**config.mk**
```make
export PLATFORM = ihp-sg13g2
export DESIGN_NAME = rbm_sample_sequencer
export DESIGN_NICKNAME = d
export VERILOG_FILES = /design/src/rtl/rbm_sample_sequencer.sv
export SDC_FILE = /design/constraint.sdc
export NUM_CORES = 1
export LEC_CHECK = 0
export ABC_CLOCK_PERIOD_IN_PS = 8440
export BUFFER_PORTS_ARGS = -buffer_cell sg13g2_buf_2
export CORE_MARGIN = 20
export CORE_UTILIZATION = 59
export CTS_CLUSTER_DIAMETER = 30
export DETAILED_ROUTE_END_ITERATION = 16
export PLACE_DENSITY = 0.87
export SLEW_MARGIN = 20
export SYNTH_ARGS = -nofsm -noshare
export SYNTH_HDL_FRONTEND = slang
export SYNTH_SLANG_ARGS = --single-unit
export TNS_END_PERCENT = 30
```
**constraint.sdc**
```tcl
create_clock -name clock -period 8.44 [get_ports clock]
set_input_delay 0.844 -clock clock [delete_from_list [all_inputs] [get_ports clock]]
set_output_delay 0.844 -clock clock [all_outputs]
set_load 0.01 [all_outputs]
```
**src/rtl/rbm_sample_sequencer.sv**
```systemverilog
// Host-side sequencer for the RBM inference engine.
// It loads one sample word by word, resets and launches the engine, and waits
// for finish (or a timeout). It then reduces the output vector to a signed
// argmax and hands the class and score over a valid/ready handshake.

// One input word of the packed sample. It is written only while the sample loads.
module rbm_word_reg #(
    parameter int bitlength = 12
) (
    input  logic                 clock,
    input  logic                 reset,
    input  logic                 we,
    input  logic [bitlength-1:0] d,
    output logic [bitlength-1:0] q
);
    // Capture the word on its write strobe; it holds for the rest of the sample
    always_ff @(posedge clock or posedge reset) begin
        if (reset)   q <= '0;
        else if (we) q <= d;
    end
endmodule

module rbm_sample_sequencer #(
    parameter int bitlength         = 12,
    parameter int general_input_dim = 15,
    parameter int output_dim        = 2,
    parameter int class_width       = 1,
    parameter int reset_cycles      = 2,
    parameter int timeout_cycles    = 65535
) (
    input  logic                                   clock,
    input  logic                                   reset,
    input  logic                                   s_valid,
    output logic                                   s_ready,
    input  logic [bitlength-1:0]                   s_data,
    output logic                                   eng_reset,
    output logic                                   eng_data_valid,
    output logic [general_input_dim*bitlength-1:0] eng_input,
    input  logic [output_dim*bitlength-1:0]        eng_output,
    input  logic                                   eng_finish,
    output logic                                   r_valid,
    input  logic                                   r_ready,
    output logic [class_width-1:0]                 r_class,
    output logic [bitlength-1:0]                   r_score,
    output logic                                   r_timeout,
    output logic [15:0]                            sample_count
);
    localparam int WIW = (general_input_dim > 1) ? $clog2(general_input_dim) : 1;
    localparam int RCW = (reset_cycles > 1)      ? $clog2(reset_cycles)      : 1;
    localparam int TCW = (timeout_cycles > 1)    ? $clog2(timeout_cycles)    : 1;
    localparam int AW  = (output_dim > 1)        ? $clog2(output_dim)        : 1;

    typedef enum logic [2:0] {LOAD, RESET_ENG, SETTLE, RUN, ARGMAX, RESULT} state_t;

    state_t                               state;
    logic [WIW-1:0]                       wr_idx;
    logic [RCW-1:0]                       rst_cnt;
    logic [TCW-1:0]                       run_cnt;
    logic [AW-1:0]                        arg_idx;
    logic [output_dim-1:0][bitlength-1:0] out_reg;
    logic signed [bitlength-1:0]          best;
    logic [AW-1:0]                        best_idx;
    logic                                 load_fire;
    logic [general_input_dim-1:0][bitlength-1:0] in_words;

    assign load_fire = s_valid & s_ready;
    assign eng_input = in_words;

    // One register per input word; s_ready is only high in LOAD, so the
    // sample is frozen for the whole run.
    for (genvar i = 0; i < general_input_dim; i++) begin : g_word
        rbm_word_reg #(.bitlength(bitlength)) u_word (
            .clock (clock),
            .reset (reset),
            .we    (load_fire && (wr_idx == WIW'(i))),
            .d     (s_data),
            .q     (in_words[i])
        );
    end

    // Argmax step: element 0 always seeds, and later elements win only on
    // strictly greater, so ties keep the lowest index.
    logic signed [bitlength-1:0] cand;
    logic signed [bitlength-1:0] next_best;
    logic [AW-1:0]               next_idx;
    logic                        take;
    always_comb begin
        cand      = out_reg[arg_idx];
        take      = (arg_idx == '0) || (cand > best);
        next_best = take ? cand : best;
        next_idx  = take ? arg_idx : best_idx;
    end

    // Sequencer FSM with registered handshake and engine-control outputs
    always_ff @(posedge clock or posedge reset) begin
        if (reset) begin
            state          <= LOAD;
            s_ready        <= 1'b1;
            eng_reset      <= 1'b1;
            eng_data_valid <= 1'b0;
            r_valid        <= 1'b0;
            r_class        <= '0;
            r_score        <= '0;
            r_timeout      <= 1'b0;
            sample_count   <= '0;
            wr_idx         <= '0;
            rst_cnt        <= '0;
            run_cnt        <= '0;
            arg_idx        <= '0;
            out_reg        <= '0;
            best           <= '0;
            best_idx       <= '0;
        end else begin
            case (state)
                LOAD: begin
                    if (load_fire) begin
                        if (wr_idx == WIW'(general_input_dim - 1)) begin
                            wr_idx  <= '0;
                            rst_cnt <= '0;
                            s_ready <= 1'b0;
                            state   <= RESET_ENG;
                        end else begin
                            wr_idx <= wr_idx + 1'b1;
                        end
                    end
                end
                RESET_ENG: begin
                    if (rst_cnt == RCW'(reset_cycles - 1)) begin
                        rst_cnt   <= '0;
                        eng_reset <= 1'b0;
                        state     <= SETTLE;
                    end else begin
                        rst_cnt <= rst_cnt + 1'b1;
                    end
                end
                SETTLE: begin
                    // One quiet cycle so the engine sees reset fall before data_valid
                    run_cnt        <= '0;
                    eng_data_valid <= 1'b1;
                    state          <= RUN;
                end
                RUN: begin
                    if (eng_finish || (run_cnt == TCW'(timeout_cycles - 1))) begin
                        out_reg        <= eng_output;
                        r_timeout      <= ~eng_finish;
                        eng_data_valid <= 1'b0;
                        arg_idx        <= '0;
                        state          <= ARGMAX;
                    end else begin
                        run_cnt <= run_cnt + 1'b1;
                    end
                end
                ARGMAX: begin
                    best     <= next_best;
                    best_idx <= next_idx;
                    if (arg_idx == AW'(output_dim - 1)) begin
                        r_class <= class_width'(next_idx);
                        r_score <= next_best;
                        r_valid <= 1'b1;
                        arg_idx <= '0;
                        state   <= RESULT;
                    end else begin
                        arg_idx <= arg_idx + 1'b1;
                    end
                end
                RESULT: begin
                    // Returning to LOAD raises eng_reset, so the engine's sticky
                    // finish is cleared before the next launch
                    if (r_ready) begin
                        r_valid      <= 1'b0;
                        sample_count <= sample_count + 1'b1;
                        s_ready      <= 1'b1;
                        eng_reset    <= 1'b1;
                        state        <= LOAD;
                    end
                end
                default: state <= LOAD;
            endcase
        end
    end
endmodule

```
* Yosys cells after proc, flatten, opt, wreduce, memory -nomap -nowiden
Index checks and enable logic that the tools add are counted.
Storage, ports and cells: bits in writable memories 0, latch bits 0, output and inout bits 214, flip-flop bits (word level) 276, ROM bits 0, memories kept 0
Operators by class: magnitude comparators 2, $add $sub $neg 5, divide/modulo/power cells 0, bitwise logic cells 3, mux-type cells 29, reduce and logical (&&, ||, !) cells 37, multiply operators 0, shift operators 0, equality and inequality tests 27
Operators by type and width (number):
- $mux 12 | 3
- $add 16x1->16 const B | 2
- $pmux 16 s2 | 1
- $eq 4x4->1 const B | 7
- $mux 3 | 6
- $pmux 3 s6 | 1
- $eq 16x16->1 const B | 1
- $eq 4x3->1 const B | 4
- $mux 16 | 1
- $logic_and 1x1->1 | 15
- $ne 2x2->1 const B | 7
- $reduce_and 2->1 | 7
- $gt 12x12->1 | 1
- $pmux 1 s2 | 6
- $reduce_bool 2->1 | 6
- $mux 1 | 10
- $reduce_and 3->1 | 3
- $eq 4x2->1 const B | 2
- $eq 3x2->1 const B | 2
- $eq 3x3->1 const B | 2
- $reduce_and 6->1 | 1
- $add 4x1->4 const B | 1
- $eq 4x1->1 const B | 1
- $logic_not 4->1 | 1
- 9 further kinds | 12

* Longest topological paths before layout
Gate-level depths: netlist of the first run.
depth in word-level cells 5, mapped depth 13

* By module
A second synthesis of the first run with hierarchy kept.
Second synthesis, totals: cells, all modules 854, area total of the unflattened synthesis 21748.9 µm²
Modules (own cells, without submodules):
- rbm_word_reg | cells an instance 26, times used 15, sequential area each 587.9 µm², area an instance 860.0 µm²
- rbm_sample_sequencer | cells an instance 464, times used 1, sequential area each 4702.9 µm², area an instance 8848.5 µm²

* Worst setup path after synthesis of the first run
Ideal clock, no wire load.
kind in2reg, start point input r_ready, end point register sample_count[15], required time 8317 ps, path slack 6213 ps, arrival time 2103 ps, cell stages on the path 10, buffers on the path 2, library setup time 123 ps, path through nand2_2 -> nor4_2 -> and3_1 -> buf_2 -> and4_2 -> and3_1 -> buf_8 -> nand4_1 -> or2_1 -> xnor2_1
On the way: word-level cells in the longest chain between the ends 1
Ends and longest elaborated chain:
- start: declaration | line 42 | input logic r_ready,
- $reduce_and 2->1 (no line)
- end signal: assignment | line 171 | sample_count <= sample_count + 1'b1;
- end: declaration | line 46 | output logic [15:0] sample_count
No other way between the ends. A chain may end at the register's enable or synchronous reset.

* Worst setup path in the final report of the first run
start point register arg_idx, end point register r_score[1]
On the way: word-level cells in the longest chain between the ends 5, elaborated cells on any way between the ends 7, those cells by class order compare (1); mux (3); bitwise (1); reduce/logical (2)
Ends and longest elaborated chain:
- start: declaration | line 59 | logic [AW-1:0] arg_idx;
- start signal: assignment | line 163 | arg_idx <= arg_idx + 1'b1;
- $mux 12 (not written as such) (2 in a row) | line 88 | cand = out_reg[arg_idx];
- $gt 12x12->1 | line 89 | take = (arg_idx == '0) || (cand > best);
- $logic_or 1x1->1 | line 89
- $mux 12 | line 90 | next_best = take ? cand : best;
- end signal: assignment | line 158 | r_score <= next_best;
- end: declaration | line 44 | output logic [bitlength-1:0] r_score,
Several ways; a longest one is shown, not always the timed one. The select of a mux whose other input is x is not followed.

==> run summary, run 1 <==
Fin worst setup slack -> 5.85 ns
Synthesized flop and latch total -> 276
RSZ-0062 raised after global routing -> false
# Max-Cap Violations -> 0
Final nets -> 1336
Worst-Skew Late Latency -> 0.39 ns
Clock skew -> 0.0117 ns
Fin. max-slew vios -> 0
Setup tns final -> 0 ns
Hold_buf cts -> 0
Pleak -> 809 nW
Ports -> 255
Tightest Hold Check Type -> register to register
Area of the mapped netlist -> 21900 µm²
Commonest non-fill, non-tap cell in the layout -> dfrbpq_1
TritonRoute pass-1 iters -> 4
DIE AREA -> 54200 µm²
Run status -> complete, but fails checks
CTS-repair resized insts -> 0
Std-Cell Rows -> 50
First-pass GRT wire length -> 75100 µm
IO Port Bufs -> 254
Placer Congestion -> 0.585
Metal3 routed WL -> 21400 µm
Maximum vdd ir drop -> 2620 µV
Vias per inst -> 6.52
Metal4 wire len -> 1640 µm
Worst-path fanout max -> 8
Pin count of the biggest net entering global routing -> 17
Failing checks -> fanout limit
CP Capture Type -> register
CTS tree -> built
Final Core Density -> 78.3%
Num CTS Buffers -> 78
Routed Antenna Nets -> 0
Commonest cells after routing, fill and taps aside -> dfrbpq_1, buf_2, mux2_1
Wl on Metal2 -> 28300 µm
Initial drt markers -> 513
Period Utilization, post-route -> 30.7%
Crit path kind -> register to register
Slew margin rel. -> 59.1%
Post-Syn Nets -> 989
Die height -> 233 µm
Worst slew pin tran -> 1.03 ns
Vias -> 8708
Final Hold Fails -> 0
Commonest register cell after synthesis -> dfrbpq_1
Tmin final -> 2.59 ns
Max FFs per register -> 180
Root Buffer -> buf_8
Total clock sinks -> 276
CTS clk-pin slew, worst paths -> 0.02 ns
Detailed Route WL -> 51400 µm
Setup Slack @ Placement -> 5.90 ns
Distinct cells, synth -> 35
Pwr dens -> 217 nW/µm²
Avg WL per Cell -> 38.5 µm
Tap cells -> 0
H-Tree Level Count -> 4
Initial antenna violation count -> 0
Pins over their fanout limit -> 1
Total power -> 6.19 mW
Core region area -> 36400 µm²
Critical path required time -> 8.70 ns
Sequential share of the synthesized area -> 61.7%
Fillers -> 1141
Synth warn -> 1
GR Overflow Total -> 0
Initial core utilization -> 60.2%
Avg Synthesized Cell Area -> 23.1 µm²
Maximum clock insertion buffer count -> 3
Vias in the first global route -> 8962
Residual DRC -> 0
Share of layout cells above drive strength 1 -> 28.2%
Post-DP HPWL -> 35100 µm
Gr usage total -> 12.3%
Synth Instances -> 948
Die Wd -> 233 µm
Fmax -> 386 MHz
Worst setup SP type -> register
Area Growth Syn to Fin -> 29.9%
Worst EP arrival -> 2.85 ns
Antenna diode count -> 0
Final setup violating endpoints -> 0
Post-CTS setup buffer count -> 0
## cell type report
class	count	area (µm²)	share of cell area [%]
Clock buffer	96	4120	14.5
Inverter	26	142	0.497
Clock inverter	24	198	0.695
Multi-Input combinational cell	557	7450	26.2
Sequential cell	276	13500	47.5
Timing Repair Buffer	356	3040	10.7
## synthesized netlist by cell type, types with 2 or more instances
cell type    n  area, µm²
a21o_1       5       63.5
a21oi_1     22        200
a221oi_1     2       29.0
a22oi_1     10        108
and2_1      15        136
and3_1       7       88.9
and4_1       3       43.5
buf_1       70        508
buf_2        8       72.6
buf_4        4       58.1
buf_8        7        165
dfrbpq_1   276      13500
inv_1       26        142
mux2_1     243       4410
mux2_2       2       39.9
nand2_1     49        356
nand2b_1    13        118
nand3_1     35        318
nand3b_1     3       38.1
nand4_1      7       76.2
nor2_1      34        247
nor2_2       2       21.8
nor2b_1      3       27.2
nor3_1      13        118
nor4_1       3       32.7
nor4_2       2       43.5
o21ai_1     50        454
or2_1        5       45.4
or3_1        3       38.1
xnor2_1     15        218
xor2_1       7        102
## path summary, 6_finish.rpt
kind                            startpoint                     end  slack (ns)  cells after the start
max                                arg_idx              r_score[1]        5.85                     12
min                        sample_count[1]         sample_count[1]        0.29                      1
max reg2reg                        arg_idx              r_score[1]        5.85                     12
min reg2reg                sample_count[1]         sample_count[1]        0.29                      1
max in group asynchronous            reset  g_word[8].u_word.q[11]        6.26                      8
min in group asynchronous            reset   g_word[5].u_word.q[0]        0.72                      2
## metrics by stage
stage          hold WS (ns)  instances  area (µm²)
4_1_cts               0.295       1335       28500
2_1_floorplan         0.269        948       21900
6_report              0.292       1335       28500
3_3_place_gp          0.280       1215       24200
3_5_place_dp          0.287       1215       24200
5_1_grt               0.307       1335       28500
## where the power goes
group / total [mW] / switching, mW / internal, mW
sequential: 2.73 / 0.257 / 2.47
clock: 2.15 / 0.582 / 1.57
combinational: 1.30 / 0.641 / 0.663
total: 6.19 / 1.48 / 4.71
## kinds of logic (layout without fill, tap and decap cells)
kind of cell	Yosys count	after routing	share of synthesized area [%]
compound gates	89	89	3.90
xor+xnor	22	22	1.46
buf+inv	115	502	4.31
flops	276	276	61.7
mux	246	246	20.5
simple gates	200	200	8.16
## critical path, stage by stage, from the launching register on
cell and delay [ns]:
dfrbpq_1 0.23, buf_1 0.17, buf_1 0.20, buf_1 0.19, mux2_1 0.25, a22oi_1 0.12, nor2_1 0.05, a21oi_1 0.07
o21ai_1 0.13, o21ai_1 0.40, buf_1 0.28, mux2_1 0.22, mux2_1 0.13
## per-layer routing
| metal | vias to the layer above | GRT usage, % | part of all wire, % |
|---|---|---|---|
| Metal2 | 4193 | 32.6 | 55 |
| Metal4 | 0 | 0.169 | 3.2 |
| Metal5 | - | 0 | 0 |
| Metal1 | 4242 | - | - |
| Metal3 | 273 | 17.9 | 42 |
(Power assumes the default switching activity.)
==> run 2, diff against run 1 <==
- ABC_AREA: not set -> 1
- ABC_CLOCK_PERIOD_IN_PS: 8440 -> 2120
- CORE_UTILIZATION: 59 -> 49
- PLACE_DENSITY: 0.87 -> 0.77
- clock period: 8.44 -> 2.12 ns (I/O delays scaled with it)
==> run 2 against run 1 <==
  * The run still ends with fanout limit unresolved
  * Count of clock-buffer cells in the layout up 22
  * Setup slack worse by 5.7 ns
  * Die area up 13%
  * Final cell count up 25%
  * Synthesized area down 3.8%
  * Critical endpoint is now r_score[11]
  * Largest cell class unchanged
  * Largest power group unchanged
==> run summary, run 2 <==
Tmin final -> 1.93 ns (-0.660 ns)
Most Used Layer, Global Route -> Metal2
Maximum vdd ir drop -> 23300 µV (+790%)
Num CTS Buffers -> 87 (+12%)
Max FFs per register -> 180 (unchanged)
Final instance area -> 29400 µm² (+3.3%)
Fin worst setup slack -> 0.192 ns (-5.66 ns)
Avg Synthesized Cell Area -> 18.1 µm² (-22%)
Critical path required time -> 2.40 ns (-6.30 ns)
Pwr dens -> 859 nW/µm² (+300%)
Initial drt markers -> 606 (+18%)
TritonRoute pass-1 iters -> 5 (+1)
Worst-Skew Late Latency -> 0.40 ns (about the same)
Vias in the first global route -> 10100 (+13%)
Period Utilization, post-route -> 90.9% (+60 points)
Routed Antenna Nets -> 0 (unchanged)
Fin Hold WS -> 0.0336 ns (-0.259 ns)
Metal3 usage -> 16.4% (-1.5 points)
Gr usage total -> 11.0% (-1.3 points)
Die height -> 247 µm (+6.3%)
H-Tree Level Count -> 4 (unchanged)
Worst slew pin tran -> 0.379 ns (-0.647 ns)
Sequential share of the synthesized area -> 64.2% (+2.5 points)
Post-Syn Nets -> 1208 (+22%)
Commonest register cell after synthesis -> dfrbpq_1
Post-DP HPWL -> 36700 µm (+4.6%)
Residual DRC -> 0 (unchanged)
Ports -> 255 (unchanged)
Setup tns final -> 0 ns (unchanged)
Commonest non-fill, non-tap cell in the layout -> nand2_1
Placer Congestion -> 0.596 (+1.9%)
Root Buffer -> buf_8
Maximum clock insertion buffer count -> 3 (unchanged)
Synth cell count leaders -> nand2_1, dfrbpq_1, o21ai_1
Setup Slack @ Placement -> 0.156 ns (-5.75 ns)
Die Wd -> 247 µm (+6.3%)
Failing checks -> fanout limit
Synth Instances -> 1167 (+23%)
Fillers -> 1716 (+50%)
IO Port Bufs -> 254 (unchanged)
Initial antenna violation count -> 0 (unchanged)
Final Hold Fails -> 0 (unchanged)
Synthesized flop and latch total -> 276 (unchanged)
Final Core Density -> 69.6% (-8.6 points)
Tap cells -> 0 (unchanged)
GR Overflow Total -> 0 (unchanged)
Metal4 Use GR -> 0.470% (+0.30 points)
Slew margin rel. -> 84.9% (+26 points)
CTS clk-pin slew, worst paths -> 0.02 ns (about the same)
Fin. max-slew vios -> 0 (unchanged)
CP Capture Type -> register
DIE AREA -> 61200 µm² (+13%)
Pleak -> 1110 nW (+38%)
Final setup violating endpoints -> 0 (unchanged)
Area of the mapped netlist -> 21100 µm² (-3.8%)
Detailed Route WL -> 52200 µm (+1.6%)
Fmax -> 519 MHz (+34%)
Worst EP arrival -> 2.20 ns (-0.65 ns)
Grt Metal2 use -> 28.4% (-4.2 points)
Synth area leader -> dfrbpq_1
Run status -> complete, but fails checks
Distinct cells, synth -> 31 (-11%)
Pin count of the biggest net entering global routing -> 17 (unchanged)
Final nets -> 1650 (+24%)
Total clock sinks -> 276 (unchanged)
Core region area -> 42200 µm² (+16%)
Worst-path fanout max -> 8 (unchanged)
Vias per inst -> 6.12 (-6.2%)
Crit path kind -> register to register
Worst setup SP type -> register
Clock skew -> 0.00757 ns (-0.00412 ns)
Final std cells w/o fill -> 1666 (+25%)
First-pass GRT wire length -> 77200 µm (+2.8%)
Area Growth Syn to Fin -> 39.5%
Tightest Hold Check Type -> input port to register
Commonest cells after routing, fill and taps aside -> nand2_1, dfrbpq_1, buf_2
Initial core utilization -> 49.9% (-10 points)
Synth top area share -> 64.2% (+2.5 points)
Synth warn -> 1 (unchanged)
RSZ-0062 raised after global routing -> false
# Max-Cap Violations -> 0 (unchanged)
Placed cell count -> 1496 (+23%)
Std-Cell Rows -> 54 (+8.0%)
Pins over their fanout limit -> 1 (unchanged)
CTS tree -> built
Main area contributors after synthesis -> dfrbpq_1, nand2_1, o21ai_1, nand3_1, inv_1
Share of layout cells above drive strength 1 -> 26.5% (-1.8 points)
Most common cell in the netlist -> nand2_1
Total power -> 25.3 mW (+310%)
Avg WL per Cell -> 31.3 µm (-19%)
Antenna diode count -> 0 (unchanged)
Area after DPL -> 23900 µm² (-1.3%)
Vias -> 10200 (+17%)
==> run 2: changes by cell type after synthesis, sizes merged, moves of 5 or more <==
cell | before | now
inv | 26 | 95
and2 | 15 | 2
buf | 89 | 59
or2 | 5 | 0
xnor2 | 15 | 10
xor2 | 7 | 2
nand3 | 35 | 58
nand2b | 13 | 6
mux2 | 245 | 24
o21ai | 50 | 210
and3 | 7 | 0
nand2 | 50 | 323
==> run 2: layout make-up <==
type | instances | area, µm² | share of cell area [%]
multi-input combinational | 737 | 6480 | 22.0
timing repair buffer | 412 | 3690 | 12.5
sequential | 276 | 13500 | 46.0
inverter | 95 | 548 | 1.86
clock buffer | 118 | 4940 | 16.8
clock inverter | 28 | 227 | 0.771
==> run 2: critical path, cell delays in order (launching register included) <==
cell and delay, ns:
dfrbpq_2 0.23, inv_8 0.05, buf_2 0.09, o21ai_1 0.18, nor2_1 0.09, nand2b_1 0.10, nor3_2 0.10, nand3_1 0.09
nor3_1 0.13, a22oi_1 0.10, nand2_2 0.10, buf_1 0.15, buf_2 0.13, nand3_1 0.14, nand3_1 0.09, nand2_1 0.05
==> run 2: what timing repair did <==
item,CTS,global route
hold buffers,12,9
endpoints found under the setup margin,0,26
gates resized for setup,0,6
setup buffers,0,3
hold endpoints to repair,12,9
==> run 2: final timing paths <==
path	from	end	slack, ns	cells after the start
min reg2reg	sample_count[15]	sample_count[15]	0.28	1
min in group asynchronous	reset	g_word[9].u_word.q[10]	0.19	3
max in group asynchronous	reset	g_word[11].u_word.q[1]	1.32	5
max	arg_idx	r_score[11]	0.19	15
min	eng_output[6]	out_reg[6]	0.03	2
max reg2reg	arg_idx	r_score[11]	0.19	15
==> run 2: power breakdown <==
| group | switching, mW | internal [mW] |
|---|---|---|
| sequential | 0.914 | 9.84 |
| clock | 2.49 | 7.48 |
| combinational | 2.67 | 1.86 |
| total | 6.07 | 19.2 |
==> run 2: cells by family (layout without fill, tap and decap cells) <==
group	after synthesis	count (layout)	share of synthesized area [%]
buf+inv	154	653	5.12
mux	24	24	2.07
simple gates	461	461	17.3
flops	276	276	64.2
xor+xnor	12	12	0.827
compound gates	240	240	10.5
==> run 2: per-layer routing <==
metal	wire [µm]	share of wire (%)	vias to the layer above
Metal5	0	0	-
Metal4	2190	4.2	0
Metal2	28100	54	4872
Metal1	-	-	4998
Metal3	21900	42	323
==> run 3, diff against run 2 <==
- BUFFER_PORTS_ARGS: -buffer_cell sg13g2_buf_2 -> -buffer_cell sg13g2_buf_1
==> run 3 against run 2 <==
  * The flow still finishes with violations (fanout limit)
  * Combinational power shrank 8.2%
  * Sequential cell count is the same
  * Sequential share of layout area grew 1.4 points
  * Final cell count shrank 1.1%
  * Fmax shrank 1.6%
  * Clock skew is essentially flat
  * Clock power shrank 2.9%
  * Highest routed layer is now Metal5
==> run summary, run 3 (synthesized netlist as in run 2, its figures left out) <==
Run status -> complete, but fails checks
Failing checks -> fanout limit
Footprint of the multi-input gates -> 6470 µm² (about the same)
Commonest cells after routing, fill and taps aside -> buf_1, nand2_1, dfrbpq_1
IO Port Bufs -> 254 (unchanged)
Vias in the first global route -> 9848 (-2.8%)
Setup tns final -> 0 ns (unchanged)
Total clock sinks -> 276 (unchanged)
Clock skew -> 0.00724 ns (-0.000332 ns)
Antenna diode count -> 0 (unchanged)
Num CTS Buffers -> 86 (-1.1%)
Share of layout cells above drive strength 1 -> 10.7% (-16 points)
Final setup violating endpoints -> 0 (unchanged)
Placer Congestion -> 0.605 (+1.4%)
Std-Cell Rows -> 54 (unchanged)
Pleak -> 1130 nW (+1.6%)
Worst path max stage delay -> 0.21 ns (-0.02 ns)
CTS clk-pin slew, worst paths -> 0.02 ns (about the same)
Residual DRC -> 0 (unchanged)
Fin. max-slew vios -> 0 (unchanged)
Avg WL per Cell -> 30.6 µm (-2.2%)
Commonest non-fill, non-tap cell in the layout -> buf_1
TritonRoute pass-1 iters -> 4 (-1)
Worst setup SP type -> register
Crit path kind -> register to register
H-Tree Level Count -> 4 (unchanged)
Tap cells -> 0 (unchanged)
Final nets -> 1633 (-1.0%)
Worst-Skew Late Latency -> 0.39 ns (about the same)
Tmin final -> 1.96 ns (+0.0316 ns)
# Max-Cap Violations -> 0 (unchanged)
Total power -> 24.6 mW (-2.8%)
Fmax -> 510 MHz (-1.6%)
Initial antenna violation count -> 0 (unchanged)
Critical path required time -> 2.39 ns (about the same)
Fillers -> 1790 (+4.3%)
RSZ-0062 raised after global routing -> false
Worst-path fanout max -> 8 (unchanged)
Worst-path cell chain -> buf_1, nand2_1, inv_1, a21oi_1, inv_1, a22oi_1, nand4_1, nor3_1, a22oi_1, nand2_2, buf_1, buf_2, nand3_1, nand3_1, nand2_1
GR Overflow Total -> 0 (unchanged)
Detailed Route WL -> 50500 µm (-3.3%)
Final Hold Fails -> 0 (unchanged)
Vias per inst -> 6.08 (-0.66%)
FF+latch area -> 13500 µm² (unchanged)
Worst EP arrival -> 2.23 ns (+0.03 ns)
Pins over their fanout limit -> 1 (unchanged)
Fin worst setup slack -> 0.161 ns (-0.0316 ns)
Vias -> 10000 (-1.8%)
DIE AREA -> 61200 µm² (unchanged)
Period Utilization, post-route -> 92.4% (+1.5 points)
First-pass GRT wire length -> 75600 µm (-2.1%)
Ports -> 255 (unchanged)
Area Growth Syn to Fin -> 35.5%
Maximum vdd ir drop -> 11900 µV (-49%)
Routed Antenna Nets -> 0 (unchanged)
Worst slew pin tran -> 0.376 ns (-0.00316 ns)
Gr usage total -> 10.7% (-0.26 points)
Slowest cell on crit path -> dfrbpq_2
Die height -> 247 µm (unchanged)
Setup Slack @ Placement -> 0.165 ns (+0.00856 ns)
Die Wd -> 247 µm (unchanged)
CP Capture Type -> register
Tightest Hold Check Type -> input port to register
Pin count of the biggest net entering global routing -> 17 (unchanged)
Post-DP HPWL -> 36600 µm (-0.15%)
Core region area -> 42200 µm² (unchanged)
Root Buffer -> buf_8
Maximum clock insertion buffer count -> 3 (unchanged)
Initial core utilization -> 49.9% (unchanged)
R2R setup slack -> 0.16 ns (-0.03 ns)
Initial drt markers -> 669 (+10%)
CTS tree -> built
Slew margin rel. -> 85.0% (+0.13 points)
Max FFs per register -> 180 (unchanged)
Pwr dens -> 860 nW/µm² (+0.14%)
[run 3: cell types whose count changed in the layout (fill, tap and decap cells not counted), sizes merged]
| cell | before | now |
|---|---|---|
| buf | 509 | 496 |
| inv | 123 | 126 |
| dlygate4sd3 | 21 | 12 |
[run 3: area by class of cell]
cell class | instances | share of cell area, %
clock buffer | 112 | 16.7
clock inverter | 31 | 0.775
timing repair buffer | 396 | 10.5
multi-input combinational | 737 | 22.7
inverter | 95 | 1.92
sequential | 276 | 47.4
[run 3: stage by stage]
| stage | hold WS (ns) | utilization (%) | cells | cell area [µm²] |
|---|---|---|---|---|
| after CTS | 0.00262 | 67.4 | 1641 | 28500 |
| after floorplan | 0.268 | - | 1167 | 21100 |
| after global routing | 0.00199 | 67.6 | 1647 | 28500 |
| after global placement | 0.271 | 55.2 | 1488 | 23300 |
| after detailed placement | 0.279 | 55.2 | 1488 | 23300 |
| final | 0.0378 | 67.6 | 1647 | 28500 |
[run 3: worst paths after layout]
kind / depth (start not counted) / to / start
max: 15 / best[11] / arg_idx
min: 2 / out_reg[16] / eng_output[16]
max reg2reg: 15 / best[11] / arg_idx
min reg2reg: 2 / g_word[3].u_word.q[11] / g_word[3].u_word.q[11]
max in group asynchronous: 5 / g_word[6].u_word.q[0] / reset
min in group asynchronous: 3 / out_reg[2] / reset
[run 3: worst max-delay path: cells and delay by family, from the launching register on]
| kind | cells | cell delay (ns) |
|---|---|---|
| AOI/OAI and AO/OA | 3 | 0.37 |
| and+or+nand+nor | 7 | 0.72 |
| buffers and inverters | 5 | 0.53 |
| DFF | 1 | 0.21 |
[run 3: power by group]
part	internal, mW	switching (mW)
Combinational	1.52	2.63
Clock	7.23	2.45
Sequential	9.84	0.878
[run 3: timing repair]
action                                  CTS  global route
hold endpoints to repair                 10             2
setup buffers                             0             4
endpoints found under the setup margin    0            18
gates resized for setup                   0             3
hold buffers                             10             2
[run 3: routing by layer]
metal   wire length [µm]  GRT usage (%)  vias to the layer above
Metal5                21              0                        -
Metal4              1900          0.278                        2
Metal3             21500           16.1                      310
Metal2             27000           27.7                     4742
Metal1                 -              -                     4956
